**src/rtl/core_clk_ctrl.sv**
```systemverilog
// core_clk_ctrl: clock-enable generator for the RISC-V core.
// The core is clocked from clk1_s and advances only on cycles where core_ce_o
// is high. Three modes are supported: HALT (no ticks), RUN (one tick every
// div_q cycles) and STEP (one tick per debounced press of step_btn_i).
// Every tick also toggles the LED output slow_clk_o and bumps the
// retired-tick counter.
module core_clk_ctrl #(
  parameter int CNT_W       = 27,
  parameter int DEFAULT_DIV = 100000000,
  parameter int DEB_CYCLES  = 1000000
) (
  input  logic             clk1_s,
  input  logic             rst_n,
  input  logic [1:0]       mode_i,
  input  logic             div_wr_i,
  input  logic [CNT_W-1:0] div_i,
  input  logic             step_btn_i,
  output logic             core_ce_o,
  output logic             slow_clk_o,
  output logic [31:0]      tick_cnt_o,
  output logic [1:0]       state_o
);

  localparam int DEB_W = (DEB_CYCLES > 2) ? $clog2(DEB_CYCLES) : 1;
  localparam logic [DEB_W-1:0] DEB_LAST = DEB_W'(DEB_CYCLES - 1);

  typedef enum logic [1:0] {
    S_HALT = 2'b00,
    S_RUN  = 2'b01,
    S_STEP = 2'b10
  } state_e;

  state_e             state_q, state_d;

  // Button path: two-flop synchronizer, debounce counter, accepted level and
  // its one-cycle-delayed copy (the delayed copy gives the rising-edge event).
  logic               sync1_q, sync2_q;
  logic               stable_q, stable_d;
  logic               stable_dly_q;
  logic [DEB_W-1:0]   deb_q, deb_d;
  logic               press_evt;

  // Divider and tick bookkeeping.
  logic [CNT_W-1:0]   cnt_q, cnt_d;
  logic [CNT_W-1:0]   div_q, div_d;
  logic               term_cnt;
  logic               ce_q, ce_d;
  logic               slow_q;
  logic [31:0]        tick_q;

  // ---------------------------------------------------------------------------
  // Mode FSM
  // ---------------------------------------------------------------------------

  // State register.
  always_ff @(posedge clk1_s or negedge rst_n) begin
    if (!rst_n) state_q <= S_HALT;
    else        state_q <= state_d;
  end

  // Next state follows mode_i directly; the reserved encoding 11 parks in HALT.
  always_comb begin
    state_d = S_HALT;
    unique case (mode_i)
      2'b01:   state_d = S_RUN;
      2'b10:   state_d = S_STEP;
      default: state_d = S_HALT;
    endcase
  end

  // State is exported as-is; encoding matches the external state_o coding.
  always_comb begin
    state_o = state_q;
  end

  // ---------------------------------------------------------------------------
  // Step button: synchronize, debounce, detect press
  // ---------------------------------------------------------------------------

  // Two-flop synchronizer for the raw asynchronous push button.
  always_ff @(posedge clk1_s or negedge rst_n) begin
    if (!rst_n) begin
      sync1_q <= 1'b0;
      sync2_q <= 1'b0;
    end else begin
      sync1_q <= step_btn_i;
      sync2_q <= sync1_q;
    end
  end

  // Debounce: the synchronized level must differ from the accepted level for
  // DEB_CYCLES consecutive cycles before it replaces it; any agreement restarts.
  always_comb begin
    stable_d = stable_q;
    deb_d    = '0;
    if (sync2_q != stable_q) begin
      if (deb_q == DEB_LAST) begin
        stable_d = sync2_q;
        deb_d    = '0;
      end else begin
        deb_d    = deb_q + DEB_W'(1);
      end
    end
  end

  // Debounce state registers; tracked in every mode so a press made outside
  // STEP is already "consumed" when STEP is entered.
  always_ff @(posedge clk1_s or negedge rst_n) begin
    if (!rst_n) begin
      stable_q     <= 1'b0;
      stable_dly_q <= 1'b0;
      deb_q        <= '0;
    end else begin
      stable_q     <= stable_d;
      stable_dly_q <= stable_q;
      deb_q        <= deb_d;
    end
  end

  assign press_evt = stable_q & ~stable_dly_q;

  // ---------------------------------------------------------------------------
  // Divider and tick generation
  // ---------------------------------------------------------------------------

  assign term_cnt = (cnt_q == (div_q - CNT_W'(1)));

  // Tick decision. In RUN the counter advances only while staying in RUN and
  // no divisor write is happening; a mode exit or a write both clear it and
  // suppress a coincident terminal-count tick. HALT/STEP keep the counter at 0.
  always_comb begin
    cnt_d = '0;
    ce_d  = 1'b0;
    div_d = div_q;
    if (div_wr_i) div_d = (div_i == '0) ? CNT_W'(1) : div_i;
    if (state_q == S_RUN && state_d == S_RUN && !div_wr_i) begin
      if (term_cnt) ce_d  = 1'b1;
      else          cnt_d = cnt_q + CNT_W'(1);
    end
    if (state_q == S_STEP && press_evt) ce_d = 1'b1;
  end

  // Divider counter and divisor register.
  always_ff @(posedge clk1_s or negedge rst_n) begin
    if (!rst_n) begin
      cnt_q <= '0;
      div_q <= CNT_W'(DEFAULT_DIV);
    end else begin
      cnt_q <= cnt_d;
      div_q <= div_d;
    end
  end

  // Registered enable pulse.
  always_ff @(posedge clk1_s or negedge rst_n) begin
    if (!rst_n) ce_q <= 1'b0;
    else        ce_q <= ce_d;
  end

  // LED toggle and retired-tick counter move on the same edge as the pulse.
  always_ff @(posedge clk1_s or negedge rst_n) begin
    if (!rst_n) begin
      slow_q <= 1'b0;
      tick_q <= '0;
    end else if (ce_d) begin
      slow_q <= ~slow_q;
      tick_q <= tick_q + 32'd1;
    end
  end

  assign core_ce_o  = ce_q;
  assign slow_clk_o = slow_q;
  assign tick_cnt_o = tick_q;

endmodule
```
**config.mk**
```make
export PLATFORM = asap7
export DESIGN_NAME = core_clk_ctrl
export DESIGN_NICKNAME = d
export VERILOG_FILES = /design/src/rtl/core_clk_ctrl.sv
export SDC_FILE = /design/constraint.sdc
export NUM_CORES = 1
export LEC_CHECK = 0
export ABC_CLOCK_PERIOD_IN_PS = 330
export BUFFER_PORTS_ARGS = -buffer_cell BUFx2_ASAP7_75t_R
export CAP_MARGIN = 10
export CORE_ASPECT_RATIO = 1.2
export CORE_UTILIZATION = 25
export CORNER = BC
export CTS_CLUSTER_SIZE = 25
export DETAILED_ROUTE_END_ITERATION = 10
export GPL_TIMING_DRIVEN = 1
export REMOVE_ABC_BUFFERS = 1
export SYNTH_ARGS = -nofsm -noshare
export SYNTH_HDL_FRONTEND = slang
export SYNTH_SLANG_ARGS = --single-unit
```
**constraint.sdc**
```tcl
# times in ps, capacitances in fF
create_clock -name clk1_s -period 330 [get_ports clk1_s]
set_input_delay 82.5 -clock clk1_s [delete_from_list [all_inputs] [get_ports clk1_s]]
set_output_delay 82.5 -clock clk1_s [all_outputs]
set_load 0.5 [all_outputs]
```
After elaboration in Yosys (flattened, before gate mapping)
Index checks and enable logic that the tools add are counted.
{"block": "classes", "muxes": 9, "reduce_logical": 6, "n_eq_ne": 8, "bitwise": 3, "addsub": 4}
{"operator": "27-bit 2-to-1 mux", "count": 3}
{"operator": "20-bit 2-to-1 mux", "count": 2}
{"operator": "32-bit by 1-bit adder with 32-bit output (second input constant)", "count": 1}
{"operator": "27-bit by 1-bit adder with 27-bit output (second input constant)", "count": 1}
{"operator": "27-bit equality test", "count": 1}
{"operator": "27-bit logical NOT", "count": 1}
{"operator": "27-bit by 1-bit subtractor with 27-bit output (second input constant)", "count": 1}
{"operator": "20-bit by 1-bit adder with 20-bit output (second input constant)", "count": 1}
{"operator": "20-bit equality test (second input constant)", "count": 1}
{"operator": "2-bit by 1-bit equality test with 1-bit output (second input constant)", "count": 3}
{"operator": "2-bit equality test (second input constant)", "count": 2}
{"operator": "2-bit case mux with 2 select lines", "count": 1}
{"operator": "1-bit logical AND", "count": 3}
{"operator": "1-bit 2-to-1 mux", "count": 3}
{"operator": "1-bit NOT", "count": 2}
{"operator": "2-bit AND reduction", "count": 1}
{"operator": "1-bit AND", "count": 1}
{"operator": "1-bit logical NOT", "count": 1}
{"operator": "1-bit inequality test", "count": 1}
{"block": "word_totals", "reg_bits": 114, "word_cells": 41, "out_inout_bits": 36, "in_bits": 33}

Longest topological paths before layout
Gate-level depths: netlist of run 1.
{"block": "depth", "ltp_word": 7, "depth_mapped": 10, "ltp_nobuf": 8}

Least setup slack after synthesis of run 1
No wires, ideal clock.
{"block": "synth_timing", "path_type": "reg-to-reg", "start": "register cnt_q[1]", "end": "register cnt_q[26]", "path_stages_with_launch": 10, "path_slack_ps": -2.4, "n_path_buf": 1, "setup_ps": 14.6, "period_less_slack_ps": 332.4, "t_arrival_ps": 317.9, "required_time_ps": 315.4, "path_cell_list": "DFFASRHQNx1 > OR5x1 > OR5x1 > BUFx3 > OR4x2 > OR4x2 > OR3x2 > OR3x1 > XOR2x2 > AND2x4"}
{"block": "synth_between", "elab_chain_cells": 3, "word_cells_on_any_way": 4, "classes_between": "add/sub (1); eq/ne (1); mux (2)"}
{"element": "start: declaration", "line": "44", "text": "logic [CNT_W-1:0] cnt_q, cnt_d;"}
{"element": "start signal: assignment", "line": "149", "text": "cnt_q <= cnt_d;"}
{"element": "27-bit by 1-bit adder with 27-bit output / 27-bit equality test (equally long branches)", "line": "138, 126"}
{"element": "27-bit 2-to-1 mux *", "line": "137", "text": "if (term_cnt) ce_d = 1'b1;"}
{"element": "27-bit 2-to-1 mux *", "line": "136", "text": "if (state_q == S_RUN && state_d == S_RUN && !div_wr_i) begin"}
{"element": "net cnt_d[26]", "line": "44"}
The timed path passes the listed nets; every way through them passes the cells marked *.
A chain may end at the register's enable or synchronous reset.

Worst setup path in the final report of run 1
{"block": "layout_timing", "start": "register div_q[3]", "end": "register cnt_q[12]"}
{"block": "layout_between", "elab_chain_cells": 4}
{"element": "start: declaration", "line": "45", "text": "logic [CNT_W-1:0] div_q, div_d;"}
{"element": "start signal: assignment", "line": "147", "text": "div_q <= CNT_W'(DEFAULT_DIV);"}
{"element": "start signal: assignment", "line": "150", "text": "div_q <= div_d;"}
{"element": "27-bit by 1-bit subtractor with 27-bit output", "line": "126", "text": "assign term_cnt = (cnt_q == (div_q - CNT_W'(1)));"}
{"element": "27-bit equality test", "line": "126"}
{"element": "27-bit 2-to-1 mux", "line": "137"}
{"element": "27-bit 2-to-1 mux", "line": "136"}
{"element": "net cnt_d[12]", "line": "44"}
The timed path passes the listed nets, and every way through them passes these cells.

==> flow_summary.yaml, run 1 <==
cells_and_area:
  area_growth_pct: 23.77
  diodes: 0
  stdcell_count: 979
  nets: 848
  utilization_pct: 31.33
  drive_above_1_share_pct: 33.70
placed_design:
  dp_hpwl_mm: 1.400
  port_buffers: 68
  gp_congestion: 0.5468
  dp_cells: 950
  dp_slack_ps: 14.81
worst_setup_path:
  crit_type: "reg -> reg"
  reg2reg_slack_ps: 11
  slowest_delay_ps: 42
  r2r-start: "div_q[3]"
  rr_endpoint: "cnt_q[12]"
  cp.arrival_ps: 373
  slowest_stage: "DFFASRHQNx1"
  ff2ff_path_depth: 9
  crit_top_cell: "AND4x1"
  worstSetupStartpointType: "register"
  cp_max_fo: 21
  cp_cell_sequence: "AND4x1, AND4x1, BUFx3, AND4x1, AO21x1, AND5x1, AND5x1, NOR2x2, OA211x2"
  cp-end-kind: "register"
  cp_data_required_time_ps: 385
floorplanning:
  dieArea_um2: 448.1
  num_io_pins: 69
  dieHeight_um: 22.99
  rows: 77
  start_util_pct: 25.31
  dieWidth_um: 19.49
  core_um2: 362.6
clocking:
  cts_resized: 0
  cts_inserted_buffers: 17
  cts_max_level: 4
  cts.path.max_buffers: 2
  cts_tree: "built"
  cts_sinks: 114
  clk_latency_ps: 63
  cts_setup_buffers: 0
  hold_buffers: 0
  clk_pin_slew_worst_paths_ps: 11
  root_buffer: "BUFx4"
drt:
  wl_m2_um: 730
  first_iter_violations: 131
  vias: 6133
  antenna_left: 0
  via_per_inst: 6.265
  wirelength_mm: 1.823
  m3_length_um: 939
  wl_per_cell_um: 1.862
  first_pass_iters: 3
  dr_wl_m4_um: 128
  drcViolationCount: 0
sta:
  tns_ps: 0
  rsz0062_at_grt: "no"
  setup_viol: 0
  fin_ws_ps: 11.39
  timing.final.crit_share_pct: 96.55
  worstMarginPinSlew_ps: 217.9
  layout_min_cycle_time_ps: 318.6
  slew_headroom_pct: 31.92
  final_max_slew_viol_count: 0
  fin_skew_ps: 5.593
  fmaxAchievable_ghz: 3.139
  hold_viol: 0
yosys:
  postSynthCellCount: 594
  synth_xor_area_share_pct: 14.15
  synth_cell_type_count: 35
  synth_comb_area_leader: "simple AND/OR/NAND/NOR gates"
  synthSimpleGateAreaFrac_pct: 23.89
  yosys.area_share.adder_pct: 0
  avgSynthCellArea_um2: 0.1545
  syn_area_um2: 91.78
  ys_warn_count: 1
  ys_seq_area_share_pct: 47.08
  synth-compound-area-share_pct: 10.29
  synth_seq_cells: 114
power:
  p_leak_nw: 60.26
  peakVddDrop_v: 0.003472
  cellPowerDensity_nw_per_um2: 10230
global_route:
  grt_start_max_net_pins: 51
  grt_pass1_vias: 5833
  grt_pass1_wl_mm: 2.910
  track_usage_pct: 5.045
  grt_overflow: 0
status:
  outcome: "finished clean"
min_path:
  holdPathStages: 1
  hp-start: "step_btn_i"
  whs_endpoint: "sync1_q"
  hold_class: "in -> reg"
job:
  drv_cap: 0
## Yosys cell counts
master	count	share of area, %
AO32x1	2	0.25
BUFx2	19	1.5
AO21x1	51	4.9
DFFASRHQNx1	114	47
AND2x2	17	1.6
INVx1	56	2.7
BUFx3	2	0.19
OR3x4	3	0.43
OR4x1	12	1.3
NOR3x1	1	0.17
NAND2x1	32	3.1
XNOR2x2	52	9.1
OR2x2	24	2.3
AOI22x1	2	0.32
NOR2x1	26	2.5
OR4x2	2	0.25
AND3x1	44	4.2
OAI21x1	12	1.5
OA211x2	4	0.51
OR3x2	1	0.11
AO33x2	1	0.16
BUFx6f	1	0.16
NAND3x1	2	0.35
TIEHIx1	1	0.048
OA22x2	1	0.16
NOR2x2	1	0.16
AND5x1	9	1.1
AND2x4	1	0.16
AOI21x1	3	0.38
XOR2x2	29	5.1
AOI211x1	10	1.9
OA21x2	2	0.22
OR3x1	25	2.4
OR5x1	13	1.7
AND4x1	19	2.1
## per-layer routing
layer  GRT usage, %  share of wire (%)  vias to the layer above
M1                -                  -                     2359
M7                0                  0                        -
M2            10.72                 40                     3500
M6                0                  0                        0
M4            2.101                7.0                       38
M3            10.74                 52                      236
M5           0.9572                1.3                        0
## area by class of cell
| class | instances | area [um^2] |
|---|---|---|
| timing repair buffer | 111 | 8.792 |
| tie | 114 | 4.986 |
| inverter | 56 | 2.449 |
| clock inverter | 2 | 0.1458 |
| multi-input combinational | 401 | 44.37 |
| clock buffer | 27 | 5.147 |
| sequential | 114 | 43.22 |
| fill | 1634 | 249.0 |
| tap | 154 | 4.491 |
## through the flow
| stage | instance area, um^2 | hold WS, ps | total power, W |
|---|---|---|---|
| 6_report | 113.6 | 18.63 | 0.001162 |
| 5_1_grt | 113.6 | 15.43 | 0.001197 |
| 4_1_cts | 113.6 | 19.41 | 0.001170 |
| 3_5_place_dp | 108.3 | 31.31 | 0.0005246 |
| 3_3_place_gp | 108.3 | 31.26 | 0.0005243 |
| 2_1_floorplan | 95.02 | 30.83 | 0.0004737 |
## flip-flops by register name (all words and copies together) (netlist names)
name,cells
slow_clk_o,1
stable_q,1
cnt_q,27
tick_cnt_o,32
core_ce_o,1
deb_q,20
div_q,27
state_o,2
stable_dly_q,1
sync1_q,1
sync2_q,1
## worst max-delay path, delay by kind of cell, from the launching register on
kind,cells,cell delay (ps)
AOI/OAI and AO/OA,2,55
buffers and inverters,1,20
DFF,1,42
and+or+nand+nor,6,190
## cells in the final DEF (no fill, tap or decap), types with 13 or more instances in the layout
cell         Yosys  routed
AND2x2          17      17
AND3x1          44      44
AND4x1          19      19
AO21x1          51      51
BUFx10           0      16
BUFx2           19      69
BUFx3            2      43
DFFASRHQNx1    114     114
INVx1           56      56
NAND2x1         32      32
NOR2x1          26      26
OR2x2           24      24
OR3x1           25      25
OR5x1           13      13
TIEHIx1          1     114
XNOR2x2         52      52
XOR2x2          29      29
## report_power, final
group	switching [W]	internal, W
Sequential	0.0000121	0.000366
Clock	0.000212	0.000433
Combinational	0.0000718	0.0000667
## worst max path at each step
stage                     startpoint             end  slack [ps]  cells after the start
after floorplan             div_q[1]  tick_cnt_o[10]         -44                      8
after global placement      div_q[3]       cnt_q[12]          18                      9
after detailed placement    div_q[3]       cnt_q[12]          15                      9
after CTS                   div_q[3]       cnt_q[12]          12                      9
after global routing        div_q[3]       cnt_q[12]           4                      9
final                       div_q[3]       cnt_q[12]          11                      9
## kinds of logic after synthesis
logic type,Yosys count
compound gates,88
other cells,1
simple gates,232
xor+xnor,81
buf+inv,78
flops,114
(Power assumes the default switching activity.)
==> inputs of run 2 (changes only) <==
--- a/config.mk
+++ b/config.mk
@@ -9,7 +9,7 @@
 export BUFFER_PORTS_ARGS = -buffer_cell BUFx2_ASAP7_75t_R
 export CAP_MARGIN = 10
 export CORE_ASPECT_RATIO = 1.2
-export CORE_UTILIZATION = 25
+export CORE_UTILIZATION = 40
 export CORNER = BC
 export CTS_CLUSTER_SIZE = 25
 export DETAILED_ROUTE_END_ITERATION = 10
==> run 2 against run 1 <==
  * Total power grew 1.6%
  * Utilization is 18 points higher
  * Count of clock-buffer cells in the layout down 1
  * Register-to-register slack about the same
  * Fmax shrank 0.44%
  * Sequential share of layout area up 0.23 points
  * Critical path depth grew 1
  * Critical endpoint is now slow_clk_o
  * Largest power group unchanged
==> flow_summary.yaml, run 2 (synthesis results as in run 1) <==
cells_and_area:
  diodes: 0
  largest_reg_flops: 32
  drive_above_1_share_pct: 33.82
  stdcell_area_um2: 112.9
  layout_common_cells: "114 x DFFASRHQNx1, 114 x TIEHIx1, 69 x BUFx2"
  nets: 846
  area_growth_pct: 23.02
drt:
  wirelength_mm: 1.771
  first_pass_iters: 3
  first_iter_violations: 179
  antenna_left: 0
  via_per_inst: 6.513
  wl_per_cell_um: 1.870
  vias: 6168
  drcViolationCount: 0
floorplanning:
  start_util_pct: 40.47
  dieArea_um2: 294.3
  dieHeight_um: 18.59
  core_um2: 226.8
  rows: 61
  num_io_pins: 69
  dieWidth_um: 15.83
worst_setup_path:
  worstSetupStartpointType: "register"
  r2r-start: "div_q[0]"
  cp_max_fo: 32
  crit_type: "reg -> reg"
  cp.arrival_ps: 366
  cp_data_required_time_ps: 376
  reg2reg_slack_ps: 10
  cp-end-kind: "register"
  rr_endpoint: "slow_clk_o"
  critPathLaunch: "div_q[0]"
  ff2ff_path_depth: 10
global_route:
  grt_start_max_net_pins: 61
  grt_overflow: 0
  track_usage_pct: 7.592
  grt_pass1_wl_mm: 2.882
  grt_pass1_vias: 5892
sta:
  fmaxAchievable_ghz: 3.125
  hold_ws_ps: 19.60
  slew_headroom_pct: 61.62
  hold_viol: 0
  worstMarginPinSlew_ps: 122.8
  setup_viol: 0
  timing.final.crit_share_pct: 96.98
  final_max_slew_viol_count: 0
  rsz0062_at_grt: "no"
  layout_min_cycle_time_ps: 320.0
  fin_skew_ps: 5.597
clocking:
  cts_max_level: 4
  cts_setup_buffers: 0
  cts_resized: 0
  cts_inserted_buffers: 17
  cts.path.max_buffers: 2
  cts_sinks: 114
  hold_buffers: 0
  cts_tree: "built"
  clk_latency_ps: 63
  clk_pin_slew_worst_paths_ps: 11
  root_buffer: "BUFx4"
min_path:
  hold_class: "in -> reg"
  whs_endpoint: "sync1_q"
  holdPathStages: 1
  hp-start: "step_btn_i"
placed_design:
  gp_congestion: 0.5406
  port_buffers: 68
  dp_hpwl_mm: 1.387
  place_area_um2: 107.3
status:
  outcome: "finished clean"
power:
  peakVddDrop_v: 0.003764
  p_leak_nw: 60.45
  cellPowerDensity_nw_per_um2: 10450
job:
  drv_cap: 0
-- run 2: final cells by class --
type                    instances  area [um^2]
clock buffers                  26        5.132
clock inverters                 5       0.4228
fillers                      1170        113.9
inverters                      56        2.449
multi-input cells             401        44.43
flip-flops and latches        114        43.22
well taps                     122        3.558
tie cells                     114        4.986
repair buffers                109        8.719
-- run 2: power breakdown --
part           switching [W]  internal [W]
clock network       0.000222      0.000440
registers          0.0000122      0.000366
logic              0.0000722     0.0000671
-- run 2: metrics by stage --
stage / worst slack, ps / TNS, ps / util, % / power [W] / instances
CTS: 14.08 / 0 / 49.76 / 0.001189 / 947
global placement: 19.86 / 0 / 47.31 / 0.0005240 / 916
floorplan: -44.43 / -1183 / - / 0.0004737 / 685
global route: 2.591 / 0 / 49.78 / 0.001214 / 947
detailed placement: 16.29 / 0 / 47.31 / 0.0005248 / 916
finish: 9.979 / 0 / 49.78 / 0.001180 / 947
-- run 2: worst max-delay path: stages, from the launching register on --
cell and delay (ps):
DFFASRHQNx1 42, AND4x1 44, AND4x1 36, BUFx3 20, AND4x1 23, AO21x1 14
AND5x1 29, NAND3x1 10, BUFx6f 18, NAND2x2 23, XNOR2x2 27
-- run 2: worst max path at each step --
stage | end | slack [ps] | cells after the start
6_report | slow_clk_o | 10 | 10
5_1_grt | slow_clk_o | 3 | 10
4_1_cts | slow_clk_o | 14 | 10
3_5_place_dp | slow_clk_o | 16 | 10
3_3_place_gp | tick_cnt_o[0] | 20 | 10
2_1_floorplan | tick_cnt_o[10] | -44 | 8
-- run 2: per-layer routing --
metal / routed length [um] / vias up / GRT usage [%] / share of wire [%]
M1: - / 2357 / - / -
M2: 661 / 3483 / 16.43 / 37
M3: 931 / 278 / 16.07 / 53
M4: 131 / 50 / 2.519 / 7.4
M5: 47 / 0 / 2.038 / 2.7
M6: 0 / 0 / 0 / 0
M7: 0 / - / 0 / 0
==> inputs of run 3 (changes only) <==
==> constraint.sdc (replaced) <==
# times in ps, capacitances in fF
create_clock -name clk1_s -period 330 [get_ports clk1_s]
set_input_delay 33 -clock clk1_s [delete_from_list [all_inputs] [get_ports clk1_s]]
set_output_delay 33 -clock clk1_s [all_outputs]
set_load 0.5 [all_outputs]
==> run 3 against run 2 <==
  * Cell count up 6.3%
  * Sequential power about the same
  * Highest routed layer unchanged
  * Utilization up 1.9 points
  * Combinational power up 12%
  * Register-to-register slack about the same
  * Wire length up 1.2%
==> flow_summary.yaml, run 3 (synthesis results as in run 1) <==
worst_setup_path:
  cp.arrival_ps: 365
  slowest_stage: "AND4x1"
  cp-end-kind: "register"
  slowest_delay_ps: 44
  cp_max_fo: 32
  worstSetupStartpointType: "register"
  crit_top_cell: "AND4x1"
  crit_type: "reg -> reg"
  cp_cell_sequence: "AND4x1, AND4x1, BUFx3, AND4x1, AO21x1, AND5x1, NAND3x1, BUFx6f, NAND2x2, XNOR2x2"
  cp_data_required_time_ps: 376
cells_and_area:
  utilization_pct: 51.73
  final_common_cell: "BUFx2"
  fillers: 1159
  drive_above_1_share_pct: 38.31
  layout_common_cells: "130 x BUFx2, 114 x DFFASRHQNx1, 114 x TIEHIx1"
  nets: 906
  stdcell_count: 1007
  area_growth_pct: 27.83
  diodes: 0
  largest_reg_flops: 32
sta:
  fmaxAchievable_ghz: 3.134
  slew_headroom_pct: 52.77
  fin_ws_ps: 10.95
  final_max_slew_viol_count: 0
  layout_min_cycle_time_ps: 319.0
  hold_viol: 0
  worstMarginPinSlew_ps: 151.1
  hold_ws_ps: 5.235
  setup_viol: 0
  rsz0062_at_grt: "no"
  timing.final.crit_share_pct: 96.68
  fin_skew_ps: 3.856
placed_design:
  dp_slack_ps: 16.18
  dp_cells: 915
  port_buffers: 68
  dp_hpwl_mm: 1.369
  gp_congestion: 0.5419
clocking:
  clk_latency_ps: 62
  cts_max_level: 4
  cts_setup_buffers: 0
  clk_pin_slew_worst_paths_ps: 10
  root_buffer: "BUFx4"
  cts_tree: "built"
  cts_sinks: 114
  cts_inserted_buffers: 17
  cts.path.max_buffers: 2
global_route:
  grt_start_max_net_pins: 61
  grt_pass1_wl_mm: 2.938
  track_usage_pct: 7.687
  grt_overflow: 0
  grt_pass1_vias: 6154
power:
  power.total_w: 0.001198
  cellPowerDensity_nw_per_um2: 10210
  peakVddDrop_v: 0.004892
  p_leak_nw: 63.10
floorplanning:
  start_util_pct: 40.47
  rows: 61
  dieWidth_um: 15.83
  core_um2: 226.8
  dieHeight_um: 18.59
  num_io_pins: 69
  dieArea_um2: 294.3
drt:
  antenna_left: 0
  drcViolationCount: 0
  vias: 6412
  wirelength_mm: 1.793
  first_pass_iters: 3
  wl_per_cell_um: 1.781
  via_per_inst: 6.367
  first_iter_violations: 158
job:
  drv_cap: 0
min_path:
  hold_class: "in -> reg"
status:
  outcome: "finished clean"
run 3: cell types whose count changed in the layout (fill, tap and decap cells not counted), sizes merged:
cell  change
BUF      +60
run 3: timing repair:
item,CTS,global route
setup endpoints to repair,0,2
resized for setup,0,1
hold buffers,61,0
hold endpoints to repair,50,0
run 3: layout make-up:
class | count | area, um^2 | share of cell area (%)
Multi-Input combinational cell | 401 | 44.43 | 37.87
Clock buffer | 26 | 5.132 | 4.374
Clock inverter | 5 | 0.4228 | 0.3604
Tie cell | 114 | 4.986 | 4.250
Sequential cell | 114 | 43.22 | 36.83
Tap cell | 122 | 3.558 | 3.032
Timing Repair Buffer | 169 | 13.14 | 11.20
Inverter | 56 | 2.449 | 2.088
run 3: report_power, final:
| part | internal [W] | switching, W | total [W] | leakage (nW) |
|---|---|---|---|---|
| combinational | 0.0000789 | 0.0000760 | 0.000155 | 45.4 |
| clock | 0.000440 | 0.000224 | 0.000665 | 5.16 |
| sequential | 0.000366 | 0.0000121 | 0.000379 | 12.6 |
run 3: layer usage:
| layer | GRT usage, % | wire, um | vias to the layer above | part of all wire [%] |
|---|---|---|---|---|
| M6 | 0 | 0 | 0 | 0 |
| M3 | 16.40 | 956 | 250 | 53 |
| M1 | - | - | 2477 | - |
| M4 | 2.397 | 117 | 48 | 6.5 |
| M7 | 0 | 0 | - | 0 |
| M5 | 1.830 | 36 | 0 | 2.0 |
| M2 | 16.82 | 682 | 3637 | 38 |
run 3: worst paths after layout:
kind / startpoint / endpoint / slack [ps] / depth (start not counted)
worst max-delay path: div_q[3] / tick_cnt_o[0] / 11 / 10
worst min-delay path: mode_i[0] / state_o[1] / 5 / 4
worst max register to register: div_q[3] / tick_cnt_o[0] / 11 / 10
worst min register to register: sync1_q / sync2_q / 33 / 1
max in group asynchronous: rst_n / tick_cnt_o[17] / 235 / 4
min in group asynchronous: rst_n / div_q[25] / 10 / 3
run 3: per-stage QoR:
| step | instance area, um^2 | TNS (ps) |
|---|---|---|
| after global placement | 107.3 | 0 |
| after detailed placement | 107.3 | 0 |
| after CTS | 117.3 | 0 |
| after global routing | 117.3 | 0 |
| final | 117.3 | 0 |
| after floorplan | 95.02 | -1183 |
run 3: worst max-delay path: cells and delay by family, from the launching register on:
| family | cells | cell delay, ps |
|---|---|---|
| AND/OR/NAND/NOR | 6 | 164 |
| flip-flops | 1 | 42 |
| buffers and inverters | 2 | 40 |
| XOR/XNOR | 1 | 26 |
| AO/OA/AOI/OAI | 1 | 14 |
